File: src/rtl/mult_pkg.sv
// Shared widths and defaults for the multiplier result collector.
// Also holds the saturating increment used by the drop counter.
package mult_pkg;

  localparam int PROD_W        = 8;
  localparam int DEFAULT_DEPTH = 4;
  localparam int DEFAULT_SUM_W = 12;
  localparam int DROP_W        = 8;

  localparam logic [DROP_W-1:0] DROP_MAX = '1;

  function automatic logic [DROP_W-1:0] sat_inc(input logic [DROP_W-1:0] value);
    return (value == DROP_MAX) ? value : value + DROP_W'(1);
  endfunction

endpackage

File: src/rtl/mult_result_collector_if.sv
// Product capture and result streaming signals of the collector.
// The slave side belongs to the collector, the master side to its environment.
interface mult_result_collector_if;
  import mult_pkg::*;

  logic [PROD_W-1:0] product;
  logic              op_ready;
  logic [PROD_W-1:0] out_data;
  logic              out_valid;
  logic              out_ready;

  modport master (
    output product,
    output op_ready,
    output out_ready,
    input  out_data,
    input  out_valid
  );

  modport slave (
    input  product,
    input  op_ready,
    input  out_ready,
    output out_data,
    output out_valid
  );

endinterface

File: src/rtl/mult_res_fifo.sv
// Power-of-two result FIFO: storage, wrapping pointers and occupancy.
// A write while full is accepted only when a read frees the head slot in the same cycle.
module mult_res_fifo #(
  parameter int DEPTH = 4,
  parameter int W     = 8
) (
  input  logic                     clk,
  input  logic                     rst_n,
  input  logic                     wr_en,
  input  logic [W-1:0]             wr_data,
  input  logic                     rd_en,
  output logic [W-1:0]             rd_data,
  output logic [$clog2(DEPTH):0]   count,
  output logic                     full,
  output logic                     empty
);

  localparam int AW = $clog2(DEPTH);
  localparam int CW = AW + 1;

  logic [W-1:0]  mem [DEPTH];
  logic [AW-1:0] wr_ptr;
  logic [AW-1:0] rd_ptr;
  logic          do_wr;
  logic          do_rd;

  assign empty   = (count == '0);
  assign full    = (count == CW'(DEPTH));
  assign do_rd   = rd_en && !empty;
  assign do_wr   = wr_en && (!full || do_rd);
  assign rd_data = mem[rd_ptr];

  always_ff @(posedge clk) begin
    if (!rst_n) begin
      wr_ptr <= '0;
      rd_ptr <= '0;
      count  <= '0;
    end else begin
      if (do_wr) wr_ptr <= wr_ptr + AW'(1);
      if (do_rd) rd_ptr <= rd_ptr + AW'(1);
      case ({do_wr, do_rd})
        2'b10:   count <= count + CW'(1);
        2'b01:   count <= count - CW'(1);
        default: count <= count;
      endcase
    end
  end

  // Storage has no reset; writes are still suppressed while reset is asserted.
  always_ff @(posedge clk) begin
    if (rst_n && do_wr) mem[wr_ptr] <= wr_data;
  end

endmodule

File: src/rtl/mult_result_collector.sv
// Captures one product per op_ready rising edge into a FIFO, keeping a running
// sum with sticky wrap flag and a saturating count of products lost to a full FIFO.
module mult_result_collector
  import mult_pkg::*;
#(
  parameter int DEPTH = DEFAULT_DEPTH,
  parameter int SUM_W = DEFAULT_SUM_W
) (
  input  logic                    clk,
  input  logic                    rst_n,
  input  logic                    clr,
  mult_result_collector_if.slave  bus,
  output logic [$clog2(DEPTH):0]  count,
  output logic                    full,
  output logic [SUM_W-1:0]        sum,
  output logic                    sum_ovf,
  output logic [DROP_W-1:0]       drop_cnt
);

  logic             op_ready_q;
  logic             capture;
  logic             pop;
  logic             dropped;
  logic             empty;
  logic [SUM_W:0]   sum_ext;

  assign capture = bus.op_ready && !op_ready_q;
  assign pop     = !empty && bus.out_ready;
  assign dropped = capture && full && !pop;
  assign sum_ext = {1'b0, sum} + (SUM_W+1)'(bus.product);

  assign bus.out_valid = !empty;

  mult_res_fifo #(
    .DEPTH (DEPTH),
    .W     (PROD_W)
  ) u_fifo (
    .clk     (clk),
    .rst_n   (rst_n),
    .wr_en   (capture),
    .wr_data (bus.product),
    .rd_en   (bus.out_ready),
    .rd_data (bus.out_data),
    .count   (count),
    .full    (full),
    .empty   (empty)
  );

  // Every capture feeds the sum, even one the FIFO had to drop.
  always_ff @(posedge clk) begin
    if (!rst_n) begin
      op_ready_q <= 1'b0;
      sum        <= '0;
      sum_ovf    <= 1'b0;
      drop_cnt   <= '0;
    end else begin
      op_ready_q <= bus.op_ready;
      if (clr) begin
        sum      <= capture ? SUM_W'(bus.product) : '0;
        sum_ovf  <= 1'b0;
        drop_cnt <= dropped ? DROP_W'(1) : '0;
      end else begin
        if (capture) begin
          sum <= sum_ext[SUM_W-1:0];
          if (sum_ext[SUM_W]) sum_ovf <= 1'b1;
        end
        if (dropped) drop_cnt <= sat_inc(drop_cnt);
      end
    end
  end

endmodule

File: src/flat_wrapper.sv
// flat-port wrapper written by rule: the top's interface ports become plain ports
module mult_result_collector_flat import mult_pkg::*;
#(
  parameter int DEPTH = DEFAULT_DEPTH,
  parameter int SUM_W = DEFAULT_SUM_W
)
  (clk, rst_n, clr, count, full, sum, sum_ovf, drop_cnt, bus_product, bus_op_ready, bus_out_ready, bus_out_data, bus_out_valid);
  mult_result_collector_if bus_i ();
  input  logic clk;
  input  logic rst_n;
  input  logic clr;
  output logic [$clog2(DEPTH):0] count;
  output logic full;
  output logic [SUM_W-1:0] sum;
  output logic sum_ovf;
  output logic [DROP_W-1:0] drop_cnt;
  input wire logic [$bits(bus_i.product)-1:0] bus_product;
  input wire logic [$bits(bus_i.op_ready)-1:0] bus_op_ready;
  input wire logic [$bits(bus_i.out_ready)-1:0] bus_out_ready;
  output wire logic [$bits(bus_i.out_data)-1:0] bus_out_data;
  output wire logic [$bits(bus_i.out_valid)-1:0] bus_out_valid;
  assign bus_i.product = bus_product;
  assign bus_i.op_ready = bus_op_ready;
  assign bus_i.out_ready = bus_out_ready;
  assign bus_out_data = bus_i.out_data;
  assign bus_out_valid = bus_i.out_valid;
  mult_result_collector #(.DEPTH(DEPTH), .SUM_W(SUM_W)) u_core (.clk(clk), .rst_n(rst_n), .clr(clr), .bus(bus_i), .count(count), .full(full), .sum(sum), .sum_ovf(sum_ovf), .drop_cnt(drop_cnt));
endmodule
File: config.mk
export PLATFORM = asap7
export DESIGN_NAME = mult_result_collector_flat
export DESIGN_NICKNAME = d
export VERILOG_FILES = /design/src/rtl/mult_pkg.sv /design/src/rtl/mult_result_collector_if.sv /design/src/rtl/mult_res_fifo.sv /design/src/rtl/mult_result_collector.sv /design/src/flat_wrapper.sv
export SDC_FILE = /design/constraint.sdc
export NUM_CORES = 1
export LEC_CHECK = 0
export BUFFER_PORTS_ARGS = -buffer_cell BUFx2_ASAP7_75t_R
export CAP_MARGIN = 20
export CORE_UTILIZATION = 45
export CORNER = BC
export DETAILED_ROUTE_END_ITERATION = 6
export HOLD_SLACK_MARGIN = 5.0
export PLACE_DENSITY = 0.66
export SLEW_MARGIN = 20
export SYNTH_ARGS = -nofsm -noshare
export SYNTH_HDL_FRONTEND = slang
export SYNTH_SLANG_ARGS = --single-unit
export TNS_END_PERCENT = 50
File: constraint.sdc
# times in ps, capacitances in fF
create_clock -name clk -period 404 [get_ports clk]
set_input_delay 20.2 -clock clk [delete_from_list [all_inputs] [get_ports clk]]
set_output_delay 20.2 -clock clk [all_outputs]
set_load 2 [all_outputs]
==> Yosys cells after proc, flatten, opt, wreduce, memory -nomap -nowiden <==
Memories as Yosys holds them, arrays and structs flattened. A register that Yosys moved wholly into a read port is not among the register bits.
Index checks and enable logic that the tools add are counted.
{ "op_classes": {"eq_ne": 5, "mux": 12, "addsub": 6, "bitwise": 1, "n_reduce_logical": 18} }
{ "ops": {"columns": ["op", "count"], "rows": [
  ["two-way mux 8 bit", 4],
  ["two-way mux 12 bit", 2],
  ["adder 12 x 8 -> 13 bit", 1],
  ["adder 8 x 1 -> 8 bit (second input constant)", 1],
  ["== test 8 bit (second input constant)", 1],
  ["logical AND 1 bit", 6],
  ["one-hot mux 3 bit (2 select lines)", 1],
  ["nonzero test 2 bit", 3],
  ["adder 2 x 1 -> 2 bit (second input constant)", 2],
  ["zero test 1 bit", 4],
  ["two-way mux 2 bit", 2],
  ["AND reduction 2 bit", 2],
  ["adder 3 x 1 -> 3 bit (second input constant)", 1],
  ["== test 3 bit (second input constant)", 1],
  ["zero test 3 bit", 1],
  ["two-way mux 1 bit", 3],
  ["subtractor 3 x 1 -> 3 bit (second input constant)", 1],
  ["== test 2 x 1 -> 1 bit (second input constant)", 1],
  ["== test 2 bit (second input constant)", 1],
  ["inequality test 2 bit (second input constant)", 1],
  ["OR reduction 2 bit", 1],
  ["logical OR 1 bit", 1],
  ["NOT 1 bit", 1]
]} }
{ "word_totals": {"wordCells": 50, "reg_bits": 29, "mem_count": 1, "out_inout_bits": 34, "mem_bits_rw": 32} }
{ "mem_list": {"columns": ["name", "depth", "width", "rd", "rd_ports_with_merged_regs", "wr", "line_no", "text"], "rows": [
  ["u_core.u_fifo.mem", 4, 8, 1, 1, 1, "mult_res_fifo.sv:21", "logic [W-1:0] mem [DEPTH];"]
]} }

==> Logic depth before layout (Yosys ltp) <==
Gate-level depths: netlist (run 1).
{ "logic_depth": {"ltp_word": 8, "mapped_depth": 8, "depth_no_buf": 8} }

==> Cells and area by module <==
From an unflattened synthesis (run 1), not the netlist that was laid out.
{ "hier_totals": {"hier_cells": 430, "hier_area_um2": 51.774} }
{ "modules_own_cells": {"columns": ["mod", "area_each_um2", "seq_area_each_um2", "cells_per_inst", "n_inst"], "rows": [
  ["mult_res_fifo", 28.912, 11.956, 235, 1],
  ["mult_result_collector", 22.861, 6.415, 195, 1]
]} }

==> Worst setup path before layout (run 1) <==
Ideal clock, no wire load.
{ "synth_timing": {"kind": "register to register", "from": "reg u_core.sum[0]", "to": "reg u_core.sum[10]", "t_required_ps": 388.7, "n_path_buf": 0, "arrival_ps": 203.3, "setup_time_ps": 15.3, "path_stages_with_launch": 9, "setup_slack_ps": 185.4, "path_cell_list": "DFFHQNx1 -> INVx1 -> AND2x2 -> FAx1 -> MAJx2 -> OAI21x1 -> AOI221x1 -> OAI21x1 -> AND3x1"} }
{ "synth_via": {"elab_chain_len": 3} }
{ "synth_lines": {"columns": ["item", "line_no", "text"], "rows": [
  ["start: declaration", "mult_result_collector.sv:15", "output logic [SUM_W-1:0] sum,"],
  ["start signal: assignment", "mult_result_collector.sv:59", "sum <= capture ? SUM_W'(bus.product) : '0;"],
  ["start signal: assignment", "mult_result_collector.sv:64", "sum <= sum_ext[SUM_W-1:0];"],
  ["adder 12 x 8 -> 13 bit", "mult_result_collector.sv:30", "assign sum_ext = {1'b0, sum} + (SUM_W+1)'(bus.product);"],
  ["two-way mux 12 bit", "mult_result_collector.sv:63", "if (capture) begin"],
  ["two-way mux 12 bit", "mult_result_collector.sv:58", "if (clr) begin"]
]} }
No other way between the ends. The select of a mux whose other input is x is not followed.
A chain may end at the register's enable or synchronous reset.

==> results of run 1 <==
[power by group through the flow]
stage / Sequential (uW) / Combinational (uW) / Clock [uW]
finish: 334 / 220 / 226
global route: 337 / 231 / 235
CTS: 335 / 222 / 228
detailed placement: 343 / 219 / 0
global placement: 343 / 218 / 0
floorplan: 336 / 190 / 0
[worst paths after layout]
check                                    start                                 to  slack (ps)  cells past startpoint
setup / recovery                          flop                    bus_out_data[5]         135                      3
hold / removal                  bus_product[0]  u_core.u_fifo.mem[1][0]$_DFFE_PP_           8                      3
setup reg to reg  u_core.op_ready_q$_SDFF_PN0_  u_core.u_fifo.mem[2][5]$_DFFE_PP_         170                      6
hold reg to reg    u_core.sum_ovf$_SDFFE_PP0P_        u_core.sum_ovf$_SDFFE_PP0P_          37                      1
[routing by layer]
metal	share of wire [%]	vias up
M1	-	1539
M2	40	2013
M3	50	150
M4	7.6	30
M5	2.5	0
M6	0	0
M7	0	-
[worst reg2reg max path: stages (launching register included)]
cell and delay (ps):
DFFHQNx1 44, AND2x2 29, OA31x2 34, AND3x1 46
NAND2x2 37, NAND2x1 18, OA21x2 17
[cell families (layout without fill, tap and decap cells)]
kind of cell,count (synthesis),in the layout,share of synthesized area [%]
adders and majority gates,5,5,1.41
buffers and inverters,79,128,8.23
xor gates and xnor gates,9,9,2.79
DFF,63,63,35.5
and+or+nand+nor,143,143,25.7
AOI/OAI and AO/OA,126,126,26.4
[timing repair]
item                      CTS  global route
hold endpoints to repair   27             0
setup buffers               0             0
hold buffers               10             0
[cell type report]
| cell class | count | area [um^2] |
|---|---|---|
| fill | 621 | 54.0 |
| multi-input combinational | 283 | 29.1 |
| sequential | 63 | 18.4 |
| timing repair buffer | 56 | 4.08 |
| inverter | 56 | 2.51 |
| tap | 78 | 2.27 |
| clock buffer | 14 | 2.06 |
| clock inverter | 2 | 0.175 |
[placed cells by master, fill, tap and decap left out, types with 2 or more instances in the layout]
cell type,instances
AOI21x1,3
AOI211x1,4
XNOR2x2,8
MAJx2,4
OA211x2,17
AO22x1,3
BUFx4,9
AND2x2,16
AND4x1,4
AO32x1,3
BUFx4f,2
BUFx2,56
OA21x2,36
AO21x1,46
BUFx12,2
NOR2x1,13
INVx1,54
OR4x1,6
OR2x2,8
OR5x1,3
AND3x1,28
NAND2x2,3
AND5x1,2
DFFHQNx1,63
OR3x1,9
OAI22x1,3
AO221x1,3
OAI21x1,4
NAND2x1,46
NAND3x1,2
NOR3x1,2
[state kept, by name, summed over array words and instances (netlist names), named ones only]
signal and count:
u_core.u_fifo.rd_ptr 2, u_core.sum 12, u_core.u_fifo.count 3, u_core.u_fifo.wr_ptr 2, u_core.drop_cnt 8, u_core.u_fifo.mem 32, u_core.op_ready_q 1, u_core.sum_ovf 1
[through the flow]
| step | hold WS (ps) | cell area (um^2) | utilization [%] | std cells |
|---|---|---|---|---|
| global placement | 35.5 | 55.6 | 49.4 | 526 |
| floorplan | 23.2 | 51.7 | - | 425 |
| CTS | 6.85 | 58.6 | 52.0 | 552 |
| global route | 6.34 | 58.6 | 52.0 | 552 |
| detailed placement | 35.9 | 55.6 | 49.4 | 526 |
| finish | 7.54 | 58.6 | 52.0 | 552 |
==> impl_results.md, run 1 <==
* Status: completed
* P_int at 559 uW
* Top FF cell, synth: DFFHQNx1
* Sw frac at 28.4%
* Worst Path Required at 384 ps
* Final layout net count at 483
* DR vias at 3732
* Fmax at 3710 MHz
* Remaining DRCs at 0
* Setup TNS Final at 0 ps
* Core Area at 113 um^2
* # IOs at 47
* VDD IR-drop max at 4240 uV
* Die area at 162 um^2
* Synth area leaders: DFFHQNx1 36%, AO21x1 7.8%, NAND2x1 7.8%
* Clock Latency Late Sink at 46 ps
* Worst path cell trace: OA211x2 > AO21x1 > BUFx2
* Period utilization at 66.7%
* GRT Total Usage at 7.44%
* Avg Cell Area, Syn at 0.122 um^2
* CTS Buf Count at 9
* Row count at 39
* GR Util M4 at 2.81%
* Number of nets still failing antenna checks after routing at 0
* Routability Congestion at 0.523
* Delay-heaviest family, CP: flip-flops
* Crit-path max cell delay at 109 ps
* Vias in the first global route at 3610
* Largest net degree at the start of global routing at 33
* Pwr/cell area at 13300 nW/um^2
* First-pass GRT wire length at 1600 um
* Clock root cell: BUFx4
* Gates resized, CTS repair at 0
* Hold Crit Class: input pin to flop
* Post-synthesis cell area at 51.7 um^2
* Hold Vio Cnt, Final at 0
* Switch Pwr at 221 uW
* Max Cap Viol at 0
* Clk_skew at 2.63 ps
* GRT Max-Usage Layer: M2
* Post-synthesis sequential element count at 63
* Syn_nets at 439
* Startpoint Class: flop
* Deepest clock path buffer count at 2
* Sequential power share at 42.8%
* Buf/Inv on CP at 1
* Clock power frac at 28.9%
* Most common cell in the netlist: DFFHQNx1
* CTS tree: built
* Measured slew at the worst slew-check pin at 200 ps
* Setup violations, final at 0
* # port buffers at 46
* CP endpoint kind: output port
* Logic pwr share at 28.2%
* Sequential area share after synthesis at 35.5%
* M3 WL at 477 um
* Post-DP HPWL at 700 um
* Clock Sinks at 63
* WL/cell at 1.74 um
* # diodes at 0
* Initial drt markers at 84
* M2 GRT Util at 16.1%
* Distinct cells, synth at 38
* Post-synth top area share at 35.5%
* M4 Wirelength at 73 um
* Gate Count Post-Synth at 425
* Post-route M2 wirelength at 382 um
* M3 usage at 15.3%
* Worst path arrival time at 249 ps
* Critical path's slowest cell: DFFHQNx1
* DR vias/cell at 6.76
* Total power at 780 uW
* Synth warn at 1
* Die Y at 12.7 um
* Final Slew Violations at 0
* Share of cells above drive strength 1 at 36.1%
* DR pass1 iterations at 4
* DRT Wirelength at 958 um
* Critical path fanouts, max at 32
* Largest area contributor in the netlist: DFFHQNx1
* RSZ-0062 raised after global routing: no
* Most frequent cells after synthesis: 63 x DFFHQNx1, 54 x INVx1, 46 x AO21x1, 46 x NAND2x1, 36 x OA21x2
* Rel. slew slack at 37.5%
* Lkg Pwr at 0.0365 uW
* Asr flop ratio synth at 0%
* Setup CP Type: flop to output port
* H-Tree Depth at 3
* Die W at 12.7 um
* Worst slack, placed at 170 ps
* Starting Density at 45.9%
* Grt total ovfl at 0
* Clock period minus worst slack at 269 ps
* Worst-path clk slew at 17 ps
* Setup ws final at 135 ps
* Layout Area Growth over Synthesis at 13.2%
Note: power is estimated with default switching activity, not from simulation.
==> run 2, diff against run 1 <==
PLACE_DENSITY = 0.68   (was 0.66)
clock period = 220 ps   (was 404 ps; I/O delays follow)
==> impl_results.md, run 2 (synthesized netlist as in run 1, its figures left out) <==
* Status: completed
* Routability Congestion at 0.532 (+1.7%)
* Worst path cell trace: INVx1 > AND2x2 > FAx1 > MAJx2 > OAI21x1 > AOI221x1 > OA21x2 > AOI211x1
* Largest regs: u_core.u_fifo.mem x32, u_core.sum x12, u_core.drop_cnt x8
* Number of nets still failing antenna checks after routing at 0 (unchanged)
* RSZ-0062 raised after global routing: yes
* DR vias at 3854 (+3.3%)
* Critical path's slowest cell: DFFHQNx1
* Layout Area Growth over Synthesis at 18.0%
* P_int at 1050 uW (+89%)
* Total power at 1470 uW (+88%)
* Switch Pwr at 415 uW (+87%)
* Filler Cells Inserted at 637 (+2.6%)
* Worst Hold End: u_core.u_fifo.mem[3][6]$_DFFE_PP_
* Reg-to-reg endpoint: u_core.sum[8]$_SDFFE_PN0P_
* # diodes at 0 (unchanged)
* Critical path fanouts, max at 7 (-78%)
* Core Area at 113 um^2 (unchanged)
* Setup ws final at 5.59 ps (-129 ps)
* DRT Wirelength at 1030 um (+7.4%)
* Remaining DRCs at 0 (unchanged)
* Sequential power share at 41.2% (-1.6 points)
* Clk_skew at 2.73 ps (+0.0960 ps)
* Area of the multi-input gates at 29.1 um^2 (unchanged)
* CP endpoint kind: flop
* GRT Total Usage at 7.90% (+0.46 points)
* Setup violations, final at 0 (unchanged)
* Measured slew at the worst slew-check pin at 77.2 ps (-123 ps)
* Pwr/cell area at 24100 nW/um^2 (+81%)
* DR pass1 iterations at 3 (-1)
* First-pass GRT wire length at 1700 um (+6.0%)
* Clock Sinks at 63 (unchanged)
* Startpoint Class: flop
* Logic pwr share at 29.4% (+1.2 points)
* Worst Path Required at 254 ps (-130 ps)
* # IOs at 47 (unchanged)
* Die area at 162 um^2 (unchanged)
* Non-filler cells, final at 581 (+5.3%)
* Post-DP HPWL at 734 um (+4.8%)
* Crit-path max cell delay at 40 ps (-69 ps)
* RR Startpoint: u_core.sum[0]$_SDFFE_PN0P_
* Final Slew Violations at 0 (unchanged)
* Post-DP Area at 57.1 um^2 (+2.7%)
* Fmax at 4660 MHz
* VDD IR-drop max at 8900 uV (+110%)
* Final layout net count at 512 (+6.0%)
* Worst-path clk slew at 17 ps (about the same)
* Setup CP Type: flop to flop
* Clock period minus worst slack at 214 ps
* Lkg Pwr at 0.0389 uW (+6.6%)
* Die Y at 12.7 um (unchanged)
* Clock power frac at 29.4% (+0.5 points)
* Beginning of the worst hold path: bus_product[6]
* CTS tree: built
* Commonest non-fill, non-tap cell in the layout: BUFx2
* Register area at 18.4 um^2 (about the same)
* Row count at 39 (unchanged)
* Worst path arrival time at 248 ps (about the same)
* Sw frac at 28.2% (-0.14 points)
* R2r setup slk at 6 ps (-165 ps)
* Worst R2R Path Depth at 8 (+2)
* Placed cells at 543 (+3.2%)
* Vias in the first global route at 3762 (+4.2%)
* CTS Buf Count at 9 (unchanged)
* Post-route cell area at 61.0 um^2 (+4.2%)
* Worst slack, placed at -2.89 ps (-173 ps)
* Clock root cell: BUFx4
* Initial drt markers at 122 (+45%)
* Period utilization at 97.5%
* Hold Crit Class: input pin to flop
* Deepest clock path buffer count at 2 (unchanged)
* Grt total ovfl at 0 (unchanged)
* Die W at 12.7 um (unchanged)
* WL/cell at 1.77 um (+2.0%)
* Largest register FFs at 32 (unchanged)
* H-Tree Depth at 3 (unchanged)
* Starting Density at 45.9% (unchanged)
* Clock Latency Late Sink at 46 ps (about the same)
* Hold depth at 4 (+1)
* DR vias/cell at 6.63 (-1.9%)
* Most frequent cells in the layout: 67 x BUFx2, 62 x DFFHQNx1, 54 x INVx1
* Rel. slew slack at 75.9% (+38 points)
* Core Util, Final at 54.2% (+2.2 points)
* Max Cap Viol at 0 (unchanged)
* Largest net degree at the start of global routing at 33 (unchanged)
* Share of cells above drive strength 1 at 40.0% (+3.9 points)
* Most flops, register: u_core.u_fifo.mem
* # port buffers at 46 (unchanged)
* Hold Vio Cnt, Final at 0 (unchanged)
run 2: changes by cell type in the layout (fill, tap and decap cells not counted):
cell / before / now
DFFHQNx1: 63 / 62
BUFx2: 56 / 67
BUFx4f: 2 / 0
BUFx12: 2 / 3
BUFx3: 0 / 19
DFFHQNx2: 0 / 1
run 2: power groups by stage:
stage	clock (uW)	sequential, uW	combinational [uW]
floorplan	0	617	350
global placement	0	621	421
detailed placement	0	621	423
CTS	435	605	433
global route	448	609	454
finish	432	605	432
run 2: layout make-up:
| type | instances | share of cell area [%] |
|---|---|---|
| well taps | 78 | 3.73 |
| inverters | 56 | 4.11 |
| multi-input cells | 283 | 47.7 |
| repair buffers | 85 | 10.6 |
| flip-flops and latches | 63 | 30.1 |
| clock inverters | 2 | 0.287 |
| clock buffers | 14 | 3.49 |
run 2: how the worst max path moves through the flow:
stage                                           from                          end  cells past startpoint
after floorplan           u_core.sum[0]$_SDFFE_PN0P_  u_core.sum[10]$_SDFFE_PN0P_                      8
after global placement    u_core.sum[0]$_SDFFE_PN0P_  u_core.sum[10]$_SDFFE_PN0P_                      8
after CTS                 u_core.sum[0]$_SDFFE_PN0P_   u_core.sum[8]$_SDFFE_PN0P_                      8
final                     u_core.sum[0]$_SDFFE_PN0P_   u_core.sum[8]$_SDFFE_PN0P_                      8
after global routing      u_core.sum[0]$_SDFFE_PN0P_   u_core.sum[8]$_SDFFE_PN0P_                      8
after detailed placement  u_core.sum[0]$_SDFFE_PN0P_  u_core.sum[10]$_SDFFE_PN0P_                      8
run 2: layer usage:
metal  vias up  global-route usage [%]  wire, um  part of all wire (%)
M1        1597                       -         -                     -
M2        2073                    17.0       417                    41
M3         155                    16.7       509                    49
M4          29                    2.91        80                   7.8
M5           0                    1.71        23                   2.2
M6           0                       0         0                     0
M7           -                       0         0                     0
run 2: what timing repair did:
item	CTS	global route
setup buffers	0	2
endpoints found under the hold margin	44	0
gates resized for setup	0	1
pin swaps	1	3
hold buffers	20	0
setup endpoints to repair	1	9
run 2: metrics by stage:
| stage | setup TNS (ps) | hold slack [ps] |
|---|---|---|
| after CTS | 0 | 6.48 |
| final | 0 | 6.74 |
| after detailed placement | -2.89 | 30.1 |
| after global placement | 0 | 29.7 |
| after global routing | -2.42 | 6.20 |
| after floorplan | 0 | 14.0 |
run 2: critical path: cells and delay by family (launching register included):
family | cells | cell delay [ps]
simple gates | 1 | 18
buf+inv | 1 | 11
compound gates | 4 | 85
flops | 1 | 40
fa+ha+maj | 2 | 47
==> run 3, diff against run 2 <==
PLACE_DENSITY = 0.66   (was 0.68)
clock period = 270 ps   (was 220 ps; I/O delays follow)
==> impl_results.md, run 3 (synthesized netlist as in run 1, its figures left out) <==
* CTS Buf Count at 9 (unchanged)
* Worst path cell trace: AND2x2 > OA31x2 > AND3x1 > NAND2x2 > NAND2x1 > OA21x2
* Setup CP Type: flop to flop
* Initial drt markers at 76 (-38%)
* Core Area at 113 um^2 (unchanged)
* Critical path's slowest cell: AND3x1
* Worst-path clk slew at 17 ps (about the same)
* Sw frac at 30.0% (+1.8 points)
* Number of nets still failing antenna checks after routing at 0 (unchanged)
* RR Startpoint: u_core.op_ready_q$_SDFF_PN0_
* Routability Congestion at 0.529 (-0.56%)
* Reg-to-reg endpoint: u_core.u_fifo.mem[1][5]$_DFFE_PP_
* Hold depth at 4 (unchanged)
* Beginning of the worst hold path: bus_out_ready
* Measured slew at the worst slew-check pin at 71.1 ps (-6.01 ps)
* Placed cells at 531 (-2.2%)
* Non-filler cells, final at 570 (-1.9%)
* Hold Crit Class: input pin to flop
* # port buffers at 46 (unchanged)
* Clock period minus worst slack at 232 ps (+17.7 ps)
* Largest register FFs at 32 (unchanged)
* Final layout net count at 501 (-2.1%)
* Die Y at 12.7 um (unchanged)
* R2r setup slk at 38 ps (+32 ps)
* Clk_skew at 3.28 ps (+0.547 ps)
* Deepest clock path buffer count at 2 (unchanged)
* Clock power frac at 25.2% (-4.2 points)
* Worst path arrival time at 270 ps (+22 ps)
* CTS tree: built
* Largest net degree at the start of global routing at 33 (unchanged)
* Setup violations, final at 0 (unchanged)
* Row count at 39 (unchanged)
* RSZ-0062 raised after global routing: no
* Remaining DRCs at 0 (unchanged)
* Die area at 162 um^2 (unchanged)
* Clock root cell: BUFx4
* Vias in the first global route at 3619 (-3.8%)
* VDD IR-drop max at 6650 uV (-25%)
* Worst Path Required at 308 ps (+54 ps)
* DR pass1 iterations at 4 (+1)
* Hold Vio Cnt, Final at 0 (unchanged)
* P_int at 782 uW (-26%)
* Starting Density at 45.9% (unchanged)
* Most flops, register: u_core.u_fifo.mem
* DR vias at 3892 (+0.99%)
* Grt total ovfl at 0 (unchanged)
* Logic pwr share at 30.5% (+1.1 points)
* Startpoint Class: flop
* Period utilization at 85.9% (-12 points)
* Worst R2R Path Depth at 6 (-2)
* # diodes at 0 (unchanged)
* Final Slew Violations at 0 (unchanged)
* Fmax at 4310 MHz (-7.6%)
* Die W at 12.7 um (unchanged)
* Pwr/cell area at 18800 nW/um^2 (-22%)
* Critical path fanouts, max at 16 (+9)
* Clock Latency Late Sink at 47 ps (about the same)
* H-Tree Depth at 3 (unchanged)
* Status: completed
* Max Cap Viol at 0 (unchanged)
* GRT Total Usage at 7.74% (-0.16 points)
* Post-DP HPWL at 713 um (-2.8%)
* # IOs at 47 (unchanged)
* Largest regs: u_core.u_fifo.mem x32, u_core.sum x12, u_core.drop_cnt x8
* Lkg Pwr at 0.0371 uW (-4.7%)
* First-pass GRT wire length at 1650 um (-2.9%)
* Share of cells above drive strength 1 at 38.4% (-1.5 points)
* Sequential power share at 44.3% (+3.1 points)
* Layout Area Growth over Synthesis at 15.0%
* Clock Sinks at 63 (unchanged)
* Crit-path max cell delay at 45 ps (+6 ps)
* DRT Wirelength at 1010 um (-2.0%)
* Commonest non-fill, non-tap cell in the layout: BUFx2
* Filler Cells Inserted at 606 (-4.9%)
* Setup TNS Final at 0 ps (unchanged)
* DR vias/cell at 6.83 (+2.9%)
* Switch Pwr at 336 uW (-19%)
* Most frequent cells in the layout: 70 x BUFx2, 63 x DFFHQNx1, 54 x INVx1
* Rel. slew slack at 77.8% (+1.9 points)
* WL/cell at 1.77 um (-0.15%)
* CP endpoint kind: flop
-- run 3: metal layers --
metal | up-vias | global-route usage, % | wire length, um
M7 | - | 0 | 0
M6 | 0 | 0 | 0
M5 | 0 | 2.70 | 29
M4 | 38 | 2.54 | 82
M3 | 202 | 15.4 | 495
M2 | 2077 | 17.2 | 400
M1 | 1575 | - | -
-- run 3: what timing repair did --
action | CTS | global route
hold buffers | 20 | 3
endpoints found under the hold margin | 40 | 3
gates resized for setup | 0 | 0
setup buffers | 0 | 0
-- run 3: cell type report --
type	instances	area [um^2]	area share, %
multi-input cells	283	29.1	48.9
repair buffers	74	5.47	9.19
flip-flops and latches	63	18.4	30.9
clock inverters	4	0.321	0.539
inverters	56	2.51	4.21
well taps	78	2.27	3.82
clock buffers	12	1.46	2.45
-- run 3: power groups by stage --
stage / clock (uW) / sequential [uW] / combinational (uW)
after floorplan: 0 / 503 / 285
after global placement: 0 / 508 / 332
after detailed placement: 0 / 508 / 335
after CTS: 284 / 496 / 342
after global routing: 294 / 498 / 359
final: 281 / 495 / 341
-- run 3: how the worst max path moves through the flow --
stage	from	endpoint	slack, ps	depth (start not counted)
2_1_floorplan	u_core.sum[0]$_SDFFE_PN0P_	u_core.sum[10]$_SDFFE_PN0P_	51	8
3_3_place_gp	u_core.op_ready_q$_SDFF_PN0_	u_core.u_fifo.mem[1][5]$_DFFE_PP_	40	6
3_5_place_dp	u_core.op_ready_q$_SDFF_PN0_	u_core.u_fifo.mem[1][6]$_DFFE_PP_	39	6
4_1_cts	u_core.sum[0]$_SDFFE_PN0P_	u_core.sum[8]$_SDFFE_PN0P_	39	8
5_1_grt	u_core.op_ready_q$_SDFF_PN0_	u_core.u_fifo.mem[1][6]$_DFFE_PP_	28	6
6_report	u_core.op_ready_q$_SDFF_PN0_	u_core.u_fifo.mem[1][5]$_DFFE_PP_	38	6
-- run 3: stage by stage --
| stage | area [um^2] | worst slack (ps) | hold WS, ps | power [uW] | util (%) |
|---|---|---|---|---|---|
| after floorplan | 51.7 | 51.4 | 16.5 | 788 | - |
| after global placement | 56.0 | 39.7 | 32.8 | 840 | 49.8 |
| after detailed placement | 56.0 | 38.7 | 32.8 | 843 | 49.8 |
| after CTS | 59.3 | 39.3 | 5.45 | 1120 | 52.7 |
| after global routing | 59.5 | 28.5 | 6.42 | 1150 | 52.8 |
| final | 59.5 | 37.9 | 7.46 | 1120 | 52.8 |
-- run 3: worst max-delay path, delay by kind of cell, from the launching register on --
kind / cells / cell delay [ps]
compound gates: 2 / 50
flops: 1 / 44
simple gates: 4 / 125
